$ cat src/rtl/imem_fetch_pkg.sv
// Shared types and constants for the instruction-fetch sequencer.
package imem_fetch_pkg;

  localparam int ADDR_W_DEF = 8;
  localparam int DATA_W_DEF = 32;
  localparam int PC_STEP    = 4;

  typedef enum logic [1:0] {
    IDLE   = 2'd0,
    RUN    = 2'd1,
    HALTED = 2'd2
  } state_e;

endpackage

$ cat src/rtl/imem_fetch_buf.sv
// Two-entry {pc, instr} fetch FIFO. The head lives in dedicated registers so
// the outputs are registered and hold their last value once the buffer empties.
module fetch_buf #(
  parameter int ADDR_W = 8,
  parameter int DATA_W = 32
) (
  input  logic              clk,
  input  logic              rst_n,
  input  logic              push,
  input  logic [ADDR_W-1:0] push_pc,
  input  logic [DATA_W-1:0] push_instr,
  input  logic              pop,
  input  logic              flush,
  output logic [1:0]        count,
  output logic              head_valid,
  output logic [ADDR_W-1:0] head_pc,
  output logic [DATA_W-1:0] head_instr
);

  logic [1:0]        count_q, count_d;
  logic [ADDR_W-1:0] head_pc_q, head_pc_d, nxt_pc_q, nxt_pc_d;
  logic [DATA_W-1:0] head_instr_q, head_instr_d, nxt_instr_q, nxt_instr_d;

  always_comb begin
    count_d      = count_q;
    head_pc_d    = head_pc_q;
    head_instr_d = head_instr_q;
    nxt_pc_d     = nxt_pc_q;
    nxt_instr_d  = nxt_instr_q;
    if (flush) begin
      count_d = 2'd0;
    end else begin
      case ({push, pop})
        2'b10: begin
          if (count_q == 2'd0) begin
            head_pc_d    = push_pc;
            head_instr_d = push_instr;
            count_d      = 2'd1;
          end else if (count_q == 2'd1) begin
            nxt_pc_d    = push_pc;
            nxt_instr_d = push_instr;
            count_d     = 2'd2;
          end
        end
        2'b01: begin
          if (count_q == 2'd2) begin
            head_pc_d    = nxt_pc_q;
            head_instr_d = nxt_instr_q;
            count_d      = 2'd1;
          end else if (count_q == 2'd1) begin
            count_d = 2'd0;
          end
        end
        2'b11: begin
          // Simultaneous push/pop keeps occupancy; the new entry lands behind whatever remains.
          if (count_q == 2'd2) begin
            head_pc_d    = nxt_pc_q;
            head_instr_d = nxt_instr_q;
            nxt_pc_d     = push_pc;
            nxt_instr_d  = push_instr;
          end else begin
            head_pc_d    = push_pc;
            head_instr_d = push_instr;
            count_d      = 2'd1;
          end
        end
        default: ;
      endcase
    end
  end

  always_ff @(posedge clk or negedge rst_n) begin
    if (!rst_n) begin
      count_q      <= 2'd0;
      head_pc_q    <= '0;
      head_instr_q <= '0;
      nxt_pc_q     <= '0;
      nxt_instr_q  <= '0;
    end else begin
      count_q      <= count_d;
      head_pc_q    <= head_pc_d;
      head_instr_q <= head_instr_d;
      nxt_pc_q     <= nxt_pc_d;
      nxt_instr_q  <= nxt_instr_d;
    end
  end

  assign count      = count_q;
  assign head_valid = (count_q != 2'd0);
  assign head_pc    = head_pc_q;
  assign head_instr = head_instr_q;

endmodule

$ cat src/rtl/imem_fetch_ctrl.sv
// Instruction-fetch sequencer: owns the PC, reads the combinational instruction
// memory and streams {pc, instr} to decode through a 2-entry buffer.
module imem_fetch_ctrl
  import imem_fetch_pkg::*;
#(
  parameter int                ADDR_W   = ADDR_W_DEF,
  parameter int                DATA_W   = DATA_W_DEF,
  parameter logic [ADDR_W-1:0] RESET_PC = '0,
  parameter int                DEPTH    = 2
) (
  input  logic              clk,
  input  logic              rst_n,
  input  logic              start,
  input  logic              halt_req,
  input  logic              redirect_valid,
  input  logic [ADDR_W-1:0] redirect_pc,
  output logic [ADDR_W-1:0] imem_addr,
  input  logic [DATA_W-1:0] imem_instr,
  output logic              out_valid,
  input  logic              out_ready,
  output logic [DATA_W-1:0] out_instr,
  output logic [ADDR_W-1:0] out_pc,
  output logic              busy,
  output logic [15:0]       fetch_count
);

  localparam logic [1:0] FULL_CNT = 2'(DEPTH);

  state_e            state_q, state_d;
  logic              busy_q, busy_d;
  logic [ADDR_W-1:0] pc_q, pc_d;
  logic [15:0]       fetch_count_q, fetch_count_d;
  logic [1:0]        buf_count;
  logic              pop, push;

  assign pop  = out_valid & out_ready;
  assign push = (state_q == RUN) & ~redirect_valid & ((buf_count != FULL_CNT) | pop);

  always_comb begin
    state_d = state_q;
    case (state_q)
      IDLE:    if (start)    state_d = RUN;
      RUN:     if (halt_req) state_d = HALTED;
      HALTED:  if (start)    state_d = RUN;
      default:               state_d = IDLE;
    endcase
    busy_d = (state_d == RUN);
  end

  always_comb begin
    pc_d          = pc_q;
    fetch_count_d = fetch_count_q;
    if (redirect_valid) begin
      // Targets are word aligned; the low address bits are dropped.
      pc_d = redirect_pc & ~ADDR_W'(PC_STEP - 1);
    end else if (push) begin
      pc_d          = pc_q + ADDR_W'(PC_STEP);
      fetch_count_d = fetch_count_q + 16'd1;
    end
  end

  always_ff @(posedge clk or negedge rst_n) begin
    if (!rst_n) begin
      state_q       <= IDLE;
      busy_q        <= 1'b0;
      pc_q          <= RESET_PC;
      fetch_count_q <= 16'd0;
    end else begin
      state_q       <= state_d;
      busy_q        <= busy_d;
      pc_q          <= pc_d;
      fetch_count_q <= fetch_count_d;
    end
  end

  fetch_buf #(
    .ADDR_W (ADDR_W),
    .DATA_W (DATA_W)
  ) u_buf (
    .clk        (clk),
    .rst_n      (rst_n),
    .push       (push),
    .push_pc    (pc_q),
    .push_instr (imem_instr),
    .pop        (pop),
    .flush      (redirect_valid),
    .count      (buf_count),
    .head_valid (out_valid),
    .head_pc    (out_pc),
    .head_instr (out_instr)
  );

  assign imem_addr   = pc_q;
  assign busy        = busy_q;
  assign fetch_count = fetch_count_q;

endmodule

$ cat config.mk
export PLATFORM = ihp-sg13g2
export DESIGN_NAME = imem_fetch_ctrl
export DESIGN_NICKNAME = d
export VERILOG_FILES = /design/src/rtl/imem_fetch_pkg.sv /design/src/rtl/imem_fetch_buf.sv /design/src/rtl/imem_fetch_ctrl.sv
export SDC_FILE = /design/constraint.sdc
export NUM_CORES = 1
export LEC_CHECK = 0
export ABC_AREA = 0
export BUFFER_PORTS_ARGS = -buffer_cell sg13g2_buf_4
export CORE_MARGIN = 20
export CORE_UTILIZATION = 45
export CTS_CLUSTER_DIAMETER = 120
export DETAILED_ROUTE_END_ITERATION = 10
export GPL_ROUTABILITY_DRIVEN = 0
export PLACE_DENSITY = 0.69
export SLEW_MARGIN = 10
export SYNTH_ARGS = -nofsm -noshare
export SYNTH_HDL_FRONTEND = slang
export SYNTH_SLANG_ARGS = --single-unit
export TNS_END_PERCENT = 100
$ cat constraint.sdc
create_clock -name clk -period 2.9 [get_ports clk]
set_input_delay 0.435 -clock clk [delete_from_list [all_inputs] [get_ports clk]]
set_output_delay 0.435 -clock clk [all_outputs]
set_load 0.005 [all_outputs]
==> results by group, run 1 <==
Job
  – Max-cap check violation count: 0

Clock tree
  – Setup bufs post-CTS: 0
  – Clock Sinks: slightly above 100
  – H-tree depth: 4
  – Post-CTS Hold Buffers: 0
  – Clk Latency, worst-skew pair: 0.34 ns
  – Cts bufs inserted: 17
  – Max clock buf depth: 2
  – CTS tree: done
  – Root Driver: buf_4
  – Clk pin slew, worst setup/hold paths: 0.04 ns
  – Resize count post-CTS: 0

Placement
  – Dpl hpwl: about 12000 µm
  – I/O Buffers: 105
  – Cell area after placement: between 9000 and 10000 µm²

Synthesis
  – Yosys warning count: 1
  – Yosys cell types: 30
  – Flops & latches, synth: about 100
  – Cell Area, Synth: 8337 µm²
  – Synth Instances: 417
  – Top_reg_cell synth: dfrbpq_1
  – Synthesized area per cell: 19.99 µm²
  – Register area share after synthesis: 59.94%

Floorplanning
  – Tapcell Cnt: 0
  – Die Wd: 176.1 µm
  – Initial Utilization: 46.39%
  – Full die area: 31020 µm²
  – Core area: 17970 µm²
  – Die Span Y: 176.1 µm
  – Rows: 35
  – I/O pin count: about 110

Timing
  – Worst Tran Pin Value: 0.4144 ns
  – Period utilization: roughly 60%
  – Clock skew: about 0.0037 ns
  – RSZ-0062 raised after global routing: no
  – Final setup vio count: 0
  – Setup tns final: 0 ns
  – Final Max Slew Viols: 0
  – Max-fanout violation count: 1
  – Worst slew margin: between 80 and 90%
  – Fmax: 576.2 MHz
  – Final worst path period need: 1.736 ns
  – Final hold vios: 0

Global route
  – Grt Metal2 use: between 10% and 20%
  – Vias in the first global route: 3513
  – First-pass GRT wire length: about 24000 µm
  – Global-route Metal3 utilization: under 10%
  – Initial antenna violation count: 0
  – Routing usage on Metal4: 0%
  – Global routing's busiest layer: Metal2
  – GRT Total Usage: under 10%
  – GR Overflow Total: 0
  – Largest net degree at the start of global routing: 17

Run status
  – Failing checks: fanout limit
  – Status: finished with violations

Critical path
  – Worst EP required: between 3 and 4 ns
  – CP max FO: 8
  – Setup crit start kind: flip-flop
  – Worst EP arrival: about 2.0 ns
  – Setup CP Type: flip-flop to flip-flop
  – Setup crit end kind: flip-flop

Layout
  – Commonest non-fill, non-tap cell in the layout: buf_4
  – Register area: 4997 µm²
  – Proportion of layout cells with a drive suffix above 1: 21.95%
  – Most frequent cells in the layout: buf_4 (106), dfrbpq_1 (102), a21oi_1 (83)
  – Nets: approximately 610
  – Diode count: 0
  – Fill cells: 952
  – Area Growth Syn to Fin: 24.59%
  – Final Instance Area: 10390 µm²
  – Multi-input gate area: 3005 µm²

Pwr
  – LEAKAGE: 0.5454 µW
  – Pwr dens: 437.5 nW/µm²
  – VDD IR max: 4303 µV

Routing
  – Vias per Instance: around 5.8
  – Antenna Nets Post-Route: 0
  – Vias: roughly 3300
  – Post-DR wirelength/cell: 26.07 µm
  – # DRC: 0
  – Drt initial violations: 163
  – Drt total wl: 14960 µm
  – Pre-antenna DRT Iters: 4

Min path
  – HP Class: input port to flip-flop
==> cell usage after synthesis, types with 5 or more instances <==
| master | instances | area share [%] |
|---|---|---|
| dfrbpq_1 | 102 | 60 |
| a21oi_1 | 83 | 9.0 |
| nor2_1 | 40 | 3.5 |
| nor2b_1 | 40 | 4.4 |
| mux2_1 | 39 | 8.5 |
| xnor2_1 | 18 | 3.1 |
| buf_2 | 12 | 1.3 |
| nand2_1 | 12 | 1.0 |
| buf_1 | 11 | 0.96 |
| o21ai_1 | 9 | 0.98 |
| nand3_1 | 8 | 0.87 |
| and2_1 | 6 | 0.65 |
| nand4_1 | 5 | 0.65 |
| xor2_1 | 5 | 0.87 |
==> path summary, 6_finish.rpt <==
| kind | end | cells past startpoint | slack [ns] | start |
|---|---|---|---|---|
| max in group asynchronous | u_buf.nxt_instr_q[20] | 4 | 1.81 | rst_n |
| worst min-delay path | state_q[0] | 2 | 0.25 | halt_req |
| worst max-delay path | u_buf.head_instr[16] | 8 | 1.16 | state_q[0] |
| worst max register to register | u_buf.head_instr[16] | 8 | 1.16 | state_q[0] |
| worst min register to register | fetch_count[15] | 1 | 0.29 | fetch_count[15] |
| min in group asynchronous | u_buf.head_instr[8] | 1 | 0.30 | rst_n |
==> where the power goes <==
group          switching (µW)  internal [µW]
Clock                     345            427
Sequential                209           2620
Combinational             367            578
Total                     921           3620
==> per-stage QoR <==
| stage | total power [µW] | setup WS (ns) | utilization [%] | instances | hold WS [ns] |
|---|---|---|---|---|---|
| 3_5_place_dp | 3815 | 1.108 | 55.32 | 547 | 0.2795 |
| 4_1_cts | 4601 | 1.122 | 57.80 | 574 | 0.2412 |
| 6_report | 4544 | 1.164 | 57.80 | 574 | 0.2538 |
| 2_1_floorplan | 3234 | 1.560 | - | 420 | 0.2678 |
| 3_3_place_gp | 3778 | 1.158 | 55.32 | 547 | 0.2752 |
| 5_1_grt | 4767 | 0.9662 | 57.80 | 574 | 0.2339 |
==> cells by family after synthesis <==
group / share of synthesized area [%]
AO/OA/AOI/OAI: 10.42
multiplexers: 8.488
buffers and inverters: 3.939
other: 0.08705
flip-flops: 59.94
AND/OR/NAND/NOR: 13.12
XOR/XNOR: 4.004
==> flip-flops by register name, summed over array words and instances, names as in the netlist <==
register           flops
state_q                2
u_buf.nxt_instr_q     32
fetch_count           16
u_buf.nxt_pc_q         6
imem_addr              6
u_buf.head_pc          6
u_buf.count            2
u_buf.head_instr      32
==> worst max-delay path, cell delays in order, from the launching register on <==
cell and delay [ns]:
dfrbpq_1 0.25, nor2b_2 0.21, nand2b_1 0.11, a21oi_1 0.35, buf_1 0.20, buf_1 0.17, buf_1 0.18, nor2_1 0.06
a21oi_1 0.07
==> metal layers <==
metal / wire length (µm) / vias to the layer above
Metal3: 6234 / 11
Metal5: 0 / -
Metal2: 8640 / 1492
Metal1: - / 1798
Metal4: 88 / 0
==> layout make-up <==
| class | count | area share [%] |
|---|---|---|
| Clock buffer | 17 | 3.773 |
| Clock inverter | 10 | 0.5240 |
| Inverter | 3 | 0.1572 |
| Multi-Input combinational cell | 282 | 28.93 |
| Sequential cell | 102 | 48.11 |
| Tie cell | 4 | 0.2795 |
| Timing Repair Buffer | 156 | 18.24 |
No activity file was read; power rests on OpenSTA's default activity.
==> run 2: changes to the inputs <==
clock period = 1.8 ns   (was 2.9 ns; I/O delays follow)
==> run 2 against run 1 <==
The run still ends with fanout limit unresolved; fmax rose by 7.6%; total power is 62% higher; count of clock-buffer cells in the layout is the same; worst setup slack got worse by 0.98 ns; via count grew 2.7%; largest power group unchanged; highest routed layer unchanged.
==> results by group, run 2 (same netlist as run 1, synthesis figures left out) <==
Timing
  – Worst Tran Pin Value: 0.4505 ns (+0.03608 ns)
  – Period utilization: 89.61% (+30 points)
  – Final Max Slew Viols: 0 (unchanged)
  – Fmax: 620.0 MHz (+7.6%)
  – Worst slew margin: 82.03% (-1.4 points)
  – Max-fanout violation count: 1 (unchanged)
  – Final setup vio count: 0 (unchanged)
  – RSZ-0062 raised after global routing: no
  – Final hold vios: 0 (unchanged)
  – Setup tns final: 0 ns (unchanged)
  – Clock skew: 0.009068 ns (+0.005418 ns)
  – Final worst path period need: 1.613 ns (-0.1226 ns)

Placement
  – Placed Cells: 561 (+2.6%)
  – Cell area after placement: 10080 µm² (+1.4%)
  – Dpl hpwl: 11990 µm (+1.4%)
  – I/O Buffers: 105 (unchanged)

Floorplanning
  – Full die area: 31020 µm² (unchanged)
  – Die Wd: 176.1 µm (unchanged)
  – I/O pin count: 112 (unchanged)
  – Rows: 35 (unchanged)
  – Tapcell Cnt: 0 (unchanged)
  – Die Span Y: 176.1 µm (unchanged)
  – Initial Utilization: 46.39% (unchanged)
  – Core area: 17970 µm² (unchanged)

Layout
  – Commonest non-fill, non-tap cell in the layout: buf_4
  – Most frequent cells in the layout: buf_4 (107), dfrbpq_1 (102), a21oi_1 (83)
  – Diode count: 0 (unchanged)
  – Finished Layout Cells: 588 (+2.4%)
  – Register area: 4997 µm² (unchanged)
  – Fill cells: 940 (-1.3%)
  – Nets: 626 (+2.3%)
  – Proportion of layout cells with a drive suffix above 1: 23.13% (+1.2 points)
  – Multi-input gate area: 3005 µm² (unchanged)
  – Final core occ: 58.58% (+0.78 points)
  – Final Instance Area: 10530 µm² (+1.3%)
  – Area Growth Syn to Fin: 26.27%

Critical path
  – Setup CP Type: flip-flop to flip-flop
  – Cells along the critical path: buf_1 > nor2b_1 > o21ai_1 > a21oi_1 > buf_4 > buf_1 > nor2_1 > a21oi_1
  – CP max FO: 8 (unchanged)
  – Worst Path Buf+Inv: 3 (unchanged)
  – Setup crit end kind: flip-flop
  – Worst EP required: 2.00 ns (-1.11 ns)
  – CP max stage cell: a21oi_1
  – Cell count along the critical path: 8 (unchanged)
  – Setup crit start kind: flip-flop
  – CP delay by family, top: buffers and inverters
  – Worst EP arrival: 1.81 ns (-0.14 ns)
  – R2R cell count: 8 (unchanged)
  – Critical path's largest stage delay: 0.34 ns (about the same)

Routing
  – Pre-antenna DRT Iters: 4 (unchanged)
  – Antenna Nets Post-Route: 0 (unchanged)
  – Post-DR wirelength/cell: 25.96 µm (-0.40%)
  – Drt total wl: 15270 µm (+2.0%)
  – Vias: 3390 (+2.7%)
  – # DRC: 0 (unchanged)
  – Vias per Instance: 5.765 (+0.25%)
  – Drt initial violations: 135 (-17%)

Clock tree
  – Max clock buf depth: 2 (unchanged)
  – Setup bufs post-CTS: 0 (unchanged)
  – Clock Sinks: 102 (unchanged)
  – Clk pin slew, worst setup/hold paths: 0.04 ns (about the same)
  – CTS tree: done
  – Resize count post-CTS: 0 (unchanged)
  – Post-CTS Hold Buffers: 0 (unchanged)
  – Root Driver: buf_4
  – H-tree depth: 4 (unchanged)
  – Cts bufs inserted: 17 (unchanged)
  – Clk Latency, worst-skew pair: 0.33 ns (about the same)

Run status
  – Status: finished with violations
  – Failing checks: fanout limit

Global route
  – Vias in the first global route: 3645 (+3.8%)
  – GRT Total Usage: 6.802% (+0.067 points)
  – Global routing's busiest layer: Metal2
  – Grt Metal2 use: 17.94% (-0.12 points)
  – Largest net degree at the start of global routing: 17 (unchanged)
  – Global-route Metal3 utilization: 10.20% (+0.32 points)
  – GR Overflow Total: 0 (unchanged)
  – First-pass GRT wire length: 24050 µm (+1.6%)
  – Initial antenna violation count: 0 (unchanged)
  – Routing usage on Metal4: 0% (unchanged)

Min path
  – HP Class: input port to flip-flop
  – Hold depth: 2 (unchanged)

Job
  – Max-cap check violation count: 0 (unchanged)

Pwr
  – LEAKAGE: 0.5414 µW (-0.73%)
  – VDD IR max: 8555 µV (+99%)
  – Pwr dens: 698.7 nW/µm² (+60%)
==> run 2: cell count changes in the layout (fill, tap and decap cells not counted) <==
cell / previous run / this run
buf_4: 106 / 107
buf_1: 51 / 55
buf_2: 0 / 8
buf_8: 16 / 17
==> run 2: path summary, 6_finish.rpt <==
kind,slack [ns],startpoint,end
max,0.19,u_buf.count[0],u_buf.head_instr[17]
min reg2reg,0.28,fetch_count[15],fetch_count[15]
max in group asynchronous,1.12,rst_n,u_buf.head_instr[30]
min,0.09,halt_req,state_q[0]
min in group asynchronous,0.14,rst_n,u_buf.head_instr[10]
max reg2reg,0.19,u_buf.count[0],u_buf.head_instr[17]
==> run 2: layer usage <==
layer | vias up | part of all wire [%] | routed length [µm]
Metal2 | 1528 | 57 | 8690
Metal3 | 30 | 42 | 6381
Metal4 | 0 | 1.3 | 194
Metal5 | - | 0 | 0
Metal1 | 1832 | - | -
==> run 2: layout make-up <==
| cell class | count | share of cell area, % |
|---|---|---|
| sequential | 102 | 47.47 |
| multi-input combinational | 282 | 28.54 |
| timing repair buffer | 170 | 19.32 |
| clock buffer | 17 | 3.723 |
| clock inverter | 10 | 0.5171 |
| tie | 4 | 0.2758 |
| inverter | 3 | 0.1551 |
==> run 2: metrics by stage <==
| stage | worst slack [ns] | total power, µW | hold WS, ns |
|---|---|---|---|
| finish | 0.1871 | 7355 | 0.09167 |
| CTS | 0.1743 | 7443 | 0.08317 |
| detailed placement | 0.1912 | 6186 | 0.2751 |
| global route | 0.02013 | 7708 | 0.06264 |
| floorplan | 0.6248 | 5211 | 0.2678 |
| global placement | 0.2895 | 6124 | 0.2748 |
==> run 2: report_power, final <==
part           internal (µW)  switching (µW)  total, µW
clock network            687             551       1240
logic                    958             603       1560
registers               4220             338       4560
total                   5860            1490       7360
